File: src/rtl/wb_dmem_arbiter_pkg.sv
// Shared encodings for the data-memory arbiter: access sizes, grant and FSM state.
// Also holds the fixed-priority arbitration function with its starvation override.
package wb_dmem_arbiter_pkg;

  localparam logic [1:0] MEM_TYPE_BYTE = 2'd0;
  localparam logic [1:0] MEM_TYPE_HALF = 2'd1;
  localparam logic [1:0] MEM_TYPE_WORD = 2'd2;

  typedef enum logic [1:0] {
    GNT_NONE = 2'd0,
    GNT_ITLB = 2'd1,
    GNT_DTLB = 2'd2,
    GNT_CORE = 2'd3
  } grant_t;

  typedef enum logic {
    ST_IDLE = 1'b0,
    ST_BUSY = 1'b1
  } state_t;

  // Walks outrank the core unless the core has already lost too often.
  function automatic grant_t arbitrate(input logic itlb_req, input logic dtlb_req,
                                       input logic core_req, input logic starved);
    grant_t g;
    if (starved && core_req) g = GNT_CORE;
    else if (itlb_req)       g = GNT_ITLB;
    else if (dtlb_req)       g = GNT_DTLB;
    else if (core_req)       g = GNT_CORE;
    else                     g = GNT_NONE;
    return g;
  endfunction

endpackage

File: src/rtl/wb_dmem_arbiter.sv
// Shares the data memory unit between IMMU walk, DMMU walk and core load/store.
// One access at a time, grant held until completion/abort, IDLE gap between accesses.
module wb_dmem_arbiter
  import wb_dmem_arbiter_pkg::*;
#(
  parameter int STARVE_LIMIT = 4,
  parameter int CNT_BITS     = 3
) (
  input  logic        clk,
  input  logic        rst_n,
  input  logic        suspend,
  input  logic        itlb_ren,
  input  logic [31:0] itlb_addr,
  output logic        itlb_ack,
  output logic [31:0] itlb_data,
  input  logic        dtlb_ren,
  input  logic [31:0] dtlb_addr,
  output logic        dtlb_ack,
  output logic [31:0] dtlb_data,
  input  logic        core_ren,
  input  logic        core_wen,
  input  logic [31:0] core_addr,
  input  logic [1:0]  core_type,
  input  logic        core_ext,
  input  logic [31:0] core_din,
  input  logic        core_cache,
  input  logic        core_lock,
  output logic [31:0] core_dout,
  output logic        core_stall,
  output logic        mu_en_cache,
  output logic [31:0] mu_addr,
  output logic [1:0]  mu_type,
  output logic        mu_ext,
  output logic        mu_en_r,
  output logic        mu_en_w,
  output logic [31:0] mu_data_w,
  output logic        mu_lock,
  output logic        mu_suspend,
  input  logic [31:0] mu_data_r,
  input  logic        mu_stall
);

  state_t              state;
  grant_t              gnt;
  grant_t              next_gnt;
  logic [CNT_BITS-1:0] starve_cnt;

  logic core_req;
  logic any_req;
  logic starved;
  logic busy;
  logic req_live;
  logic core_gnt;
  logic core_abort;
  logic done;

  assign core_req   = core_ren | core_wen;
  assign any_req    = itlb_ren | dtlb_ren | core_req;
  assign starved    = starve_cnt >= CNT_BITS'(STARVE_LIMIT);
  assign next_gnt   = arbitrate(itlb_ren, dtlb_ren, core_req, starved);
  assign busy       = (state == ST_BUSY);
  assign core_gnt   = busy && (gnt == GNT_CORE);
  assign core_abort = core_gnt && suspend;

  // A requester that drops its request while granted aborts its own access.
  always_comb begin
    req_live = 1'b0;
    case (gnt)
      GNT_ITLB: req_live = itlb_ren;
      GNT_DTLB: req_live = dtlb_ren;
      GNT_CORE: req_live = core_req;
      default:  req_live = 1'b0;
    endcase
  end

  assign done = busy && req_live && !mu_stall && !core_abort;

  always_ff @(posedge clk or negedge rst_n) begin
    if (!rst_n) begin
      state      <= ST_IDLE;
      gnt        <= GNT_NONE;
      starve_cnt <= '0;
    end else begin
      case (state)
        ST_IDLE: begin
          if (any_req) begin
            state <= ST_BUSY;
            gnt   <= next_gnt;
          end
        end
        default: begin
          if (!req_live || core_abort || !mu_stall) begin
            state <= ST_IDLE;
            gnt   <= GNT_NONE;
          end
        end
      endcase

      if (!core_req) begin
        starve_cnt <= '0;
      end else if (state == ST_IDLE) begin
        if (next_gnt == GNT_CORE)
          starve_cnt <= '0;
        else if (!starved)
          starve_cnt <= starve_cnt + CNT_BITS'(1);
      end
    end
  end

  always_comb begin
    mu_en_cache = 1'b0;
    mu_addr     = '0;
    mu_type     = MEM_TYPE_BYTE;
    mu_ext      = 1'b0;
    mu_en_r     = 1'b0;
    mu_en_w     = 1'b0;
    mu_data_w   = '0;
    mu_lock     = 1'b0;
    mu_suspend  = 1'b0;
    if (busy) begin
      case (gnt)
        GNT_ITLB: begin
          mu_en_cache = 1'b1;
          mu_addr     = itlb_addr;
          mu_type     = MEM_TYPE_WORD;
          mu_en_r     = itlb_ren;
        end
        GNT_DTLB: begin
          mu_en_cache = 1'b1;
          mu_addr     = dtlb_addr;
          mu_type     = MEM_TYPE_WORD;
          mu_en_r     = dtlb_ren;
        end
        GNT_CORE: begin
          mu_en_cache = core_cache;
          mu_addr     = core_addr;
          mu_type     = core_type;
          mu_ext      = core_ext;
          mu_en_r     = core_ren;
          mu_en_w     = core_wen;
          mu_data_w   = core_din;
          mu_lock     = core_lock;
          mu_suspend  = suspend;
        end
        default: ;
      endcase
    end
  end

  assign itlb_ack   = done && (gnt == GNT_ITLB);
  assign dtlb_ack   = done && (gnt == GNT_DTLB);
  assign itlb_data  = itlb_ack ? mu_data_r : '0;
  assign dtlb_data  = dtlb_ack ? mu_data_r : '0;
  assign core_dout  = (done && (gnt == GNT_CORE)) ? mu_data_r : '0;
  // An aborted core access releases the pipeline in the same cycle.
  assign core_stall = core_req && !(core_gnt && (!mu_stall || suspend));

endmodule
File: config.mk
export PLATFORM = ihp-sg13g2
export DESIGN_NAME = wb_dmem_arbiter
export DESIGN_NICKNAME = d
export VERILOG_FILES = /design/src/rtl/wb_dmem_arbiter_pkg.sv /design/src/rtl/wb_dmem_arbiter.sv
export SDC_FILE = /design/constraint.sdc
export NUM_CORES = 1
export LEC_CHECK = 0
export ABC_AREA = 1
export BUFFER_PORTS_ARGS = -buffer_cell sg13g2_buf_2
export CAP_MARGIN = 15
export CORE_ASPECT_RATIO = 2
export CORE_MARGIN = 20
export CORE_UTILIZATION = 32
export DETAILED_ROUTE_END_ITERATION = 16
export MAX_ROUTING_LAYER = Metal4
export PLACE_DENSITY = 0.85
export RECOVER_POWER = 100
export SETUP_SLACK_MARGIN = 0.15
export SYNTH_ARGS = -nofsm -noshare
export SYNTH_HDL_FRONTEND = slang
export SYNTH_SLANG_ARGS = --single-unit
File: constraint.sdc
create_clock -name clk -period 1.3 [get_ports clk]
set_input_delay 0.13 -clock clk [delete_from_list [all_inputs] [get_ports clk]]
set_output_delay 0.13 -clock clk [all_outputs]
set_load 0.05 [all_outputs]
==> results of run 1 <==
==> metrics by stage <==
| step | instances | setup slack [ns] | util | hold WS (ns) | setup TNS [ns] |
|---|---|---|---|---|---|
| CTS | 753 | -0.0444 | 0.940 | 0.237 | -0.890 |
| detailed placement | 722 | -0.0140 | 0.684 | 0.304 | -0.0342 |
| global placement | 722 | 0.0266 | 0.684 | 0.300 | 0 |
| floorplan | 357 | -0.0327 | - | 0.227 | -1.63 |
==> kinds of logic after synthesis <==
logic type	Yosys count	synth area share
buffers and inverters	74	0.166
DFF	6	0.0878
and+or+nand+nor	218	0.545
AOI/OAI and AO/OA	59	0.202
==> repair_timing <==
action	in CTS
gates resized for setup	332
setup endpoints to repair	164
endpoints found under the hold margin	0
gates cloned	0
setup buffers	27
pin swaps	29
==> run metrics, run 1 <==
Log Error=[ERROR DPL-0038] Utilization greater than 100%, impossible to legalize; Die H=185 um; io pins=344; Root Buffer=buf_8; Placed Area=0.00689 mm2; Post-CTS Hold Fix Bufs=0; top cells by area, synth=nor2_1 20%, nor2b_1 15%, nor2_2 11%; failing step=global routing (5_1_grt); top cells by count, synth=94 x nor2_1, 54 x nor2b_1, 45 x inv_1; # port buffers=343; sequential share of the synthesized area=0.0878; largest net degree at the start of global routing=9; post-DP HPWL=19,000 um; Synth Area per Inst=9.38 um2; post-synth cell types=20; Starting Density=0.332; status=aborted with a tool error; Synthesized Nets=530; Synth area leader=nor2_1; # clock sinks=6; Num CTS Buffers=3; worst_ep grt=core_dout[5]; Synth top area share=0.204; worst endpoint type=output port; Mapped Cells=357; RD Place Congestion=0.834; most common cell in the synthesized netlist=nor2_1; Main synth FF type=dfrbpq_1; synthesis-stage register bit count=6; Std-Cell Rows=37; Synthesis Warnings=1; Longest Clk Path Bufs=2; Die X-Extent=112 um; Syn Std Cell Area=0.00335 mm2; depth of the CTS H-tree=1
==> run 2: changes to the inputs <==
CORE_ASPECT_RATIO = default   (was 2)
CORE_UTILIZATION = 26   (was 32)
MAX_ROUTING_LAYER = default   (was Metal4)
PLACE_DENSITY = default   (was 0.85)
PLACE_DENSITY_LB_ADDON = 0.15   (was default)
SETUP_SLACK_MARGIN = default   (was 0.15)
==> run 2 against run 1 <==
  * The flow now finishes, with violations (setup timing)
  * Area after synthesis did not move
  * Synthesized cell count did not move
==> run metrics, run 2 <==
status=finished, violations left (was aborted with a tool error); failing checks=setup timing; Filler Cell Count=482; Via density=5.35; Well-Tap Cells=0; worst reg-to-reg path cell count=7; area growth from synthesis to final layout=195%; Setup crit start kind=flip-flop; Syn Std Cell Area=0.00335 mm2 (unchanged); Synth top area share=0.204 (unchanged); depth of the CTS H-tree=1 (unchanged); core area=0.0124 mm2; first-pass GRT wire length=32,600 um; worst-path maximum fanout=8; Synth area leader=nor2_1 (unchanged); Post-CTS Hold Fix Bufs=0 (unchanged); io pins=344 (unchanged); post-route ant nets=0; Global Route Usage Sum=0.128; top cells by area, synth=nor2_1 20%, nor2b_1 15%, nor2_2 11% (unchanged); Worst Path Arrival=1.30 ns; Die H=153 um (was 185 um); Final WS setup=-0.134 ns; critical path startpoint=gnt[1]; multi-input combinational cell area=0.00291 mm2; most frequent CP cell=nand3_1; most common cell in the synthesized netlist=nor2_1 (unchanged); Slew HR=0.918; commonest non-fill, non-tap cells in the layout=203 x buf_2, 153 x buf_8, 103 x nor2_2; Mapped Cells=357 (unchanged); DR pass1 iterations=4; final WL=24,800 um; most common cell after layout, fill and taps aside=buf_2; share of cells above drive strength 1=0.708; Synthesis Warnings=1 (unchanged); hold crit path type=input port to flip-flop; Final TNS setup=-9.58 ns; Setup CP Type=flip-flop to primary output; Synthesized Nets=530 (unchanged); max-cap viol count=0; Placed Cells=728 (was 722); RSZ-0062 raised after global routing=true; Metal2 wire length=14,000 um; Starting Density=0.270 (was 0.332); Std-Cell Rows=29 (was 37); pins over their fanout limit=0; worst-margin pin slew=0.205 ns; # clock sinks=6 (unchanged); via count=4,060; Cell Pwr Density=455 mW/mm2; Metal4 Routed Length=1380 um; post-DP HPWL=18,300 um (was 19,000 um); nets=933; crit-path max cell delay=0.21 ns; die area=0.0236 mm2; Root Buffer=buf_4 (was buf_8); final hold vios=0; slowest cell on the critical path=dfrbpq_2; Non-Filler Instances=759; Slew Limit Fails=0; crit share post-route=1.10; initial antenna violation count=0; Final Util=0.796; DRC Markers=0; P_leak=325 nW; Synth Area per Inst=9.38 um2 (unchanged); max reg flops=3; n_diodes=0; worst vdd ir=17,600 uV; Worst Path Required=1.17 ns; Fmax=697 MHz; Worst Path Buf+Inv=5; Main synth FF type=dfrbpq_1 (unchanged); WL per Instance=32.7 um; CTS tree=built; FF-to-FF Start=busy; post-synth cell types=20 (unchanged); largest net degree at the start of global routing=9; hold_sp=mu_stall; CP endpoint kind=primary output; area occupied by registers=298 um2; synthesis-stage register bit count=6 (unchanged); CTS clk-pin slew, worst paths=0.03 ns; Final setup viols=97; Cell Chain, Critical Path=inv_1 -> nand3_1 -> nand3_1 -> nand3_1 -> buf_2 -> nor2_2 -> inv_4 -> buf_8 -> nor2_2 -> buf_8; critical path depth=10; pre-CTS setup slack=-0.204 ns (was -0.0140 ns); worst skew pair latency=0.16 ns; WHS Path Cells=3; # port buffers=343 (unchanged); RD Place Congestion=0.627 (was 0.834); Tmin final=1.43 ns; family with the most delay on the worst path=buffers and inverters; worst clock skew=0.000477 ns; Overflow after GRT=0; sequential share of the synthesized area=0.0878 (unchanged); Die X-Extent=153 um (was 112 um); Largest Register=starve_cnt; Longest Clk Path Bufs=2 (unchanged); vias in the first global route=3,811; Final Power=4.50 mW; Num CTS Buffers=3 (unchanged); Iter 0 DRT Violations=261; Metal3 routed WL=9380 um; top cells by count, synth=94 x nor2_1, 54 x nor2b_1, 45 x inv_1 (unchanged)
==> run 2: area by class of cell <==
cell class	instances	area share
repair buffers	423	0.642
multi-input cells	277	0.294
flip-flops and latches	6	0.0301
inverters	49	0.0288
clock buffers	4	0.00514
==> run 2: power by group <==
| group | internal, mW | switching, mW |
|---|---|---|
| Clock | 0.0927 | 0.0478 |
| Sequential | 0.366 | 0.0380 |
| Combinational | 1.67 | 2.28 |
==> run 2: what timing repair did <==
action / CTS / global route
setup endpoints to repair: 120 / 157
resized for setup: 254 / 150
pin swaps: 6 / 10
hold endpoints to repair: 0 / 0
setup buffers: 17 / 13
cloned: 0 / 0
==> run 2: worst min-delay path, stage by stage <==
cell,delay (ns)
buf_2,0.07
nand3_1,0.06
nand2_1,0.05
==> run 2: stage by stage <==
stage               hold WS [ns]  cell area, um2
floorplan                  0.227            3590
global placement           0.297            6890
detailed placement         0.302            6900
CTS                        0.188            8800
global route               0.203            9890
finish                     0.187            9890
==> run 2: worst paths after layout <==
| check | end | slack [ns] |
|---|---|---|
| worst max-delay path | itlb_data[26] | -0.13 |
| worst min-delay path | busy | 0.19 |
| worst max register to register | starve_cnt[1] | 0.36 |
| worst min register to register | starve_cnt[1] | 0.31 |
| max in group asynchronous | starve_cnt[2] | 1.00 |
| min in group asynchronous | gnt[0] | 0.28 |
==> run 2: kinds of logic (layout without fill, tap and decap cells) <==
logic type,Yosys count,in the layout,synth area share
DFF,6,6,0.0878
and+or+nand+nor,218,218,0.545
buffers and inverters,74,476,0.166
AOI/OAI and AO/OA,59,59,0.202
==> run 2: metal layers <==
layer	share of wire	vias to the layer above	GRT usage
Metal5	0	-	0
Metal4	0.056	0	0.00505
Metal2	0.57	1930	0.350
Metal1	-	1940	-
Metal3	0.38	190	0.178
Power figures use the tool's default switching activity.
==> run 3: changes to the inputs <==
CTS_BUF_LIST = sg13g2_buf_4 sg13g2_buf_8   (was default)
MAX_ROUTING_LAYER = Metal4   (was default)
==> run 3 against run 2 <==
  * The run still ends with setup timing unresolved
  * Wire length hardly changed
  * Clock skew hardly changed
  * Count of clock-buffer cells in the layout is 1 lower
  * Critical path depth stayed put
  * Final area is 0.26% higher
  * Non-clock buffer count is 2 lower
  * Final cell count is 0.26% lower
  * Maximum frequency is 0.49% lower
  * Combinational power is 1% higher
  * Die area stayed put
  * Sequential power hardly changed
  * Power is 0.83% higher
  * Critical path type unchanged
  * Critical endpoint unchanged
  * Largest power group unchanged
==> run metrics, run 3 (synthesis results as in run 2) <==
status=finished, violations left (unchanged); failing checks=setup timing (unchanged); worst clock skew=0.0000441 ns (was 0.000477 ns); Metal4 Routed Length=1320 um (was 1380 um); Die H=153 um (unchanged); share of cells above drive strength 1=0.713 (was 0.708); Largest Register=starve_cnt (unchanged); worst-path maximum fanout=8 (unchanged); post-route ant nets=0 (unchanged); Starting Density=0.270 (unchanged); Num CTS Buffers=3 (unchanged); hold crit path type=input port to flip-flop (unchanged); CTS tree=built (unchanged); Iter 0 DRT Violations=195 (was 261); die area=0.0236 mm2 (unchanged); max reg flops=3 (unchanged); first-pass GRT wire length=32,700 um (was 32,600 um); Longest Clk Path Bufs=2 (unchanged); Via density=5.32 (was 5.35); Well-Tap Cells=0 (unchanged); Slew HR=0.915 (was 0.918); Final Power=4.54 mW (was 4.50 mW); Global Route Usage Sum=0.178 (was 0.128); multi-input combinational cell area=0.00292 mm2 (was 0.00291 mm2); slowest cell on the critical path=dfrbpq_2 (unchanged); DRC Markers=0 (unchanged); final WL=24,800 um (about the same); crit-path max cell delay=0.21 ns (about the same); Worst Path Required=1.17 ns (about the same); Worst R2R Setup Slack=0.35 ns (was 0.36 ns); P_leak=324 nW (was 325 nW); largest net degree at the start of global routing=9 (unchanged); Worst Path Arrival=1.31 ns (was 1.30 ns); Cell Chain, Critical Path=inv_1 -> nand3_1 -> nand3_1 -> nand3_1 -> buf_2 -> nor2_2 -> inv_4 -> buf_8 -> nor2_2 -> buf_8 (unchanged); Fmax=694 MHz (was 697 MHz); Setup CP Type=flip-flop to primary output (unchanged); crit share post-route=1.11 (was 1.10); n_diodes=0 (unchanged); pins over their fanout limit=0 (unchanged); core area=0.0124 mm2 (unchanged); Final setup viols=96 (was 97); Die X-Extent=153 um (unchanged); vias in the first global route=3,841 (was 3,811); Setup crit start kind=flip-flop (unchanged); fin area=0.00991 mm2 (was 0.00989 mm2); WL per Instance=32.8 um (was 32.7 um); Overflow after GRT=0 (unchanged); # clock sinks=6 (unchanged); FF-to-FF Start=busy (unchanged); critical path startpoint=gnt[1] (unchanged); Metal2 wire length=14,100 um (was 14,000 um); worst skew pair latency=0.16 ns (about the same); Tmin final=1.44 ns (was 1.43 ns); initial antenna violation count=0 (unchanged); Slew Limit Fails=0 (unchanged); Placed Area=0.00690 mm2 (unchanged); commonest non-fill, non-tap cells in the layout=202 x buf_2, 155 x buf_8, 103 x nor2_2 (was 203 x buf_2, 153 x buf_8, 103 x nor2_2); CP endpoint kind=primary output (unchanged); worst vdd ir=12,600 uV (was 17,600 uV); worst-margin pin slew=0.213 ns (was 0.205 ns); CTS clk-pin slew, worst paths=0.03 ns (about the same); # port buffers=343 (unchanged); highest metal used=Metal4 (unchanged); RD Place Congestion=0.790 (was 0.627); Final WS setup=-0.141 ns (was -0.134 ns); area occupied by registers=298 um2 (unchanged); most frequent CP cell=nand3_1 (unchanged); worst reg-to-reg path cell count=7 (unchanged); final hold vios=0 (unchanged); area growth from synthesis to final layout=196% (was 195%); RSZ-0062 raised after global routing=true (unchanged); post-DP HPWL=18,300 um (unchanged); via count=4,029 (was 4,060); r2r endpoint=starve_cnt[1] (unchanged); Cell Pwr Density=457 mW/mm2 (was 455 mW/mm2); Metal3 routed WL=9390 um (was 9380 um); Filler Cell Count=480 (was 482); most common cell after layout, fill and taps aside=buf_2 (unchanged); io pins=344 (unchanged); Std-Cell Rows=29 (unchanged); max-cap viol count=0 (unchanged); Root Buffer=buf_4 (unchanged); DR pass1 iterations=4 (unchanged); crit path to=itlb_data[26] (unchanged); nets=931 (was 933); Post-CTS Hold Fix Bufs=0 (unchanged); depth of the CTS H-tree=1 (unchanged)
## run 3: final cells by class
cell class | count | share of cell area
Clock buffer | 3 | 0.00439
Clock inverter | 1 | 0.000549
Inverter | 49 | 0.0287
Multi-Input combinational cell | 277 | 0.294
Sequential cell | 6 | 0.0300
Timing Repair Buffer | 421 | 0.642
## run 3: worst min path at each step
| stage | start | endpoint | cells past startpoint | slack (ns) |
|---|---|---|---|---|
| floorplan | rst_n | busy | 0 | 0.23 |
| global placement | starve_cnt[1] | starve_cnt[1] | 2 | 0.30 |
| detailed placement | starve_cnt[1] | starve_cnt[1] | 2 | 0.30 |
| CTS | mu_stall | busy | 3 | 0.19 |
| global route | mu_stall | busy | 3 | 0.20 |
| finish | mu_stall | busy | 3 | 0.19 |
## run 3: power by group
| group | switching [mW] | internal (mW) |
|---|---|---|
| registers | 0.0380 | 0.366 |
| logic | 2.29 | 1.71 |
| clock network | 0.0482 | 0.0864 |
| total | 2.38 | 2.16 |
## run 3: stage by stage
stage                     setup TNS, ns  hold slack [ns]   util  instances  setup WS (ns)
after global routing             -20.31            0.203  0.798        757         -0.239
final                             -9.85            0.192  0.798        757         -0.141
after detailed placement          -1.78            0.302  0.556        728         -0.204
after floorplan                   -2.35            0.227      -        357        -0.0661
after global placement                0            0.297  0.555        727         0.0474
after CTS                         -5.07            0.188  0.708        748        -0.0885
## run 3: layer usage
layer	up-vias	track usage
Metal3	176	0.178
Metal4	0	0.00485
Metal2	1918	0.350
Metal5	-	-
Metal1	1935	-
## run 3: repair_timing
item                                    CTS  global route
gates cloned                              0             0
endpoints found under the setup margin  120           157
endpoints found under the hold margin     0             0
setup buffers                            17            11
pin swaps                                 6            11
gates resized for setup                 254           157
## run 3: critical path: cells and delay by family, from the launching register on
family	cells	cell delay [ns]
AND/OR/NAND/NOR	5	0.47
buffers and inverters	5	0.48
flip-flops	1	0.21
==> run 4: changes to the inputs <==
CELL_PAD_IN_SITES_DETAIL_PLACEMENT = 1   (was default)
CELL_PAD_IN_SITES_GLOBAL_PLACEMENT = 2   (was default)
CORE_UTILIZATION = 13   (was 26)
PLACE_DENSITY = 0.81   (was default)
PLACE_DENSITY_LB_ADDON = default   (was 0.15)
==> run 4 against run 3 <==
  * The run still ends with setup timing unresolved
  * Count of clock-buffer cells in the layout unchanged
  * Critical path depth down 1
  * Register-to-register slack worse by 0.11 ns
  * Combinational power fell by 1%
  * First-iteration DRC count down 7.2%
  * Wire length rose by 4.8%
  * Sequential share of layout area about the same
  * Final cell count down 0.53%
  * Critical endpoint is now mu_addr[11]
==> run metrics, run 4 (synthesis results as in run 2) <==
Largest Register=starve_cnt (unchanged); Metal2 usage in global routing=0.196 (was 0.350); area growth from synthesis to final layout=195% (was 196%); pins over their fanout limit=0 (unchanged); Setup CP Type=flip-flop to primary output (unchanged); via count=3,833 (was 4,029); share of cells above drive strength 1=0.697 (was 0.713); Cell Pwr Density=464 mW/mm2 (was 457 mW/mm2); Slew Limit Fails=0 (unchanged); Starting Density=0.135 (was 0.270); pre-CTS setup slack=-0.000123 ns (was -0.204 ns); status=finished, violations left (unchanged); Longest Clk Path Bufs=2 (unchanged); DR pass1 iterations=4 (unchanged); worst-path maximum fanout=8 (unchanged); final hold vios=0 (unchanged); Worst R2R Setup Slack=0.24 ns (was 0.35 ns); Die X-Extent=200 um (was 153 um); Iter 0 DRT Violations=181 (was 195); Cell Chain, Critical Path=nand2_2 -> inv_4 -> buf_1 -> buf_1 -> buf_8 -> buf_1 -> a22oi_1 -> a21oi_1 -> buf_4 (was inv_1 -> nand3_1 -> nand3_1 -> nand3_1 -> buf_2 -> nor2_2 -> inv_4 -> buf_8 -> nor2_2 -> buf_8); Setup crit start kind=flip-flop (unchanged); largest net degree at the start of global routing=9 (unchanged); DRC Markers=0 (unchanged); max reg flops=3 (unchanged); post-route ant nets=0 (unchanged); Worst Path Required=1.17 ns (about the same); Sw Share=0.520 (was 0.524); sequential power share=0.089 (about the same); Final WS setup=-0.0327 ns (was -0.141 ns); failing checks=setup timing (unchanged); WHS Path Cells=3 (unchanged); hold_sp=mu_stall (unchanged); CP endpoint kind=primary output (unchanged); Overflow after GRT=0 (unchanged); die area=0.0402 mm2 (was 0.0236 mm2); Fmax=750 MHz (was 694 MHz); Metal4 usage=0.000780 (was 0.00485); RSZ-0062 raised after global routing=true (unchanged); Final Power=4.58 mW (was 4.54 mW); Num CTS Buffers=3 (unchanged); gr busiest metal=Metal2 (unchanged); post-DP HPWL=20,800 um (was 18,300 um); vias in the first global route=3,984 (was 3,841); worst reg-to-reg path cell count=7 (unchanged); WL per Instance=34.5 um (was 32.8 um); worst skew pair latency=0.12 ns (was 0.16 ns); CTS clk-pin slew, worst paths=0.02 ns (was 0.03 ns); Via density=5.09 (was 5.32); r2r endpoint=gnt[0] (was starve_cnt[1]); slowest cell on the critical path=dfrbpq_2 (unchanged); most frequent CP cell=buf_1 (was nand3_1); Std-Cell Rows=41 (was 29); Global Route Usage Sum=0.104 (was 0.178); commonest non-fill, non-tap cells in the layout=186 x buf_2, 153 x buf_8, 103 x nor2_2 (was 202 x buf_2, 155 x buf_8, 103 x nor2_2); RD Place Congestion=0.770 (was 0.790); combinational share of power=0.861 (was 0.881); Clk pwr share=0.050 (was 0.030); depth of the CTS H-tree=1 (unchanged); NetSw=2.38 mW (about the same); P_leak=999 nW (was 324 nW); most common cell after layout, fill and taps aside=buf_2 (unchanged); max-cap viol count=0 (unchanged); Tmin final=1.33 ns (was 1.44 ns); Root Buffer=buf_8 (was buf_4); # clock sinks=6 (unchanged); Final setup viols=51 (was 96); hold crit path type=input port to flip-flop (unchanged); GR Util Metal3=0.114 (was 0.178); crit share post-route=1.03 (was 1.11); final WL=26,000 um (was 24,800 um); worst vdd ir=21,400 uV (was 12,600 uV); io pins=344 (unchanged); worst clock skew=0.00173 ns (was 0.0000441 ns); Well-Tap Cells=0 (unchanged); n_diodes=0 (unchanged); Hold Path Sink=busy (unchanged); core area=0.0248 mm2 (was 0.0124 mm2); Slew HR=0.905 (was 0.915); crit-path max cell delay=0.21 ns (about the same); worst-margin pin slew=0.239 ns (was 0.213 ns); nets=927 (was 931); CTS tree=built (unchanged); internal power=2.20 mW (was 2.16 mW); Die H=200 um (was 153 um); FF-to-FF Start=busy (unchanged); first-pass GRT wire length=33,400 um (was 32,700 um); # port buffers=343 (unchanged); Worst Path Arrival=1.20 ns (was 1.31 ns); initial antenna violation count=0 (unchanged)
-- run 4: layer usage --
metal / routed length [um] / part of all wire
Metal2: 15000 / 0.58
Metal4: 593 / 0.023
Metal3: 10400 / 0.40
Metal5: 0 / 0
-- run 4: critical path: cells and delay by family, from the launching register on --
kind	cells	cell delay, ns
AO/OA/AOI/OAI	2	0.22
buffers and inverters	6	0.57
flip-flops	1	0.21
AND/OR/NAND/NOR	1	0.07
-- run 4: worst max-delay path by stage --
stage / from / end / slack [ns] / depth (start not counted)
floorplan: gnt[1] / dtlb_data[0] / -0.07 / 7
global placement: core_ren / core_dout[12] / 0.03 / 12
detailed placement: gnt[1] / dtlb_data[29] / -0.0001 / 10
CTS: gnt[1] / core_dout[7] / -0.05 / 11
global route: gnt[1] / core_dout[13] / -0.16 / 10
finish: gnt[1] / mu_addr[11] / -0.03 / 9
-- run 4: what timing repair did --
| item | 4_1_cts | 5_1_grt |
|---|---|---|
| pin swaps | 4 | 6 |
| setup buffers | 5 | 11 |
| gates resized for setup | 196 | 204 |
| endpoints found under the setup margin | 120 | 160 |
| hold buffers | 0 | 0 |
-- run 4: power by group through the flow --
stage / Combinational (mW) / Clock [mW] / Sequential (mW)
after global placement: 3.00 / 0 / 0.406
after global routing: 4.17 / 0.243 / 0.413
after detailed placement: 3.00 / 0 / 0.410
after CTS: 3.18 / 0.234 / 0.408
after floorplan: 1.90 / 0 / 0.402
final: 3.95 / 0.231 / 0.406
-- run 4: layout make-up --
class | instances | area (um2)
Clock buffer | 3 | 70.8
Clock inverter | 1 | 5.44
Fill cell | 1837 | 14900
Inverter | 49 | 290
Multi-Input combinational cell | 277 | 2900
Sequential cell | 6 | 298
Timing Repair Buffer | 417 | 6310
-- run 4: metrics by stage --
stage | TNS (ns) | area, um2 | hold slack (ns) | instances | utilization
6_report | -0.548 | 9870 | 0.222 | 753 | 0.398
5_1_grt | -14.01 | 9870 | 0.234 | 753 | 0.398
4_1_cts | -1.18 | 8410 | 0.219 | 742 | 0.340
3_5_place_dp | -0.000123 | 6980 | 0.307 | 733 | 0.282
3_3_place_gp | 0 | 6980 | 0.300 | 733 | 0.282
2_1_floorplan | -2.35 | 3590 | 0.227 | 357 | -
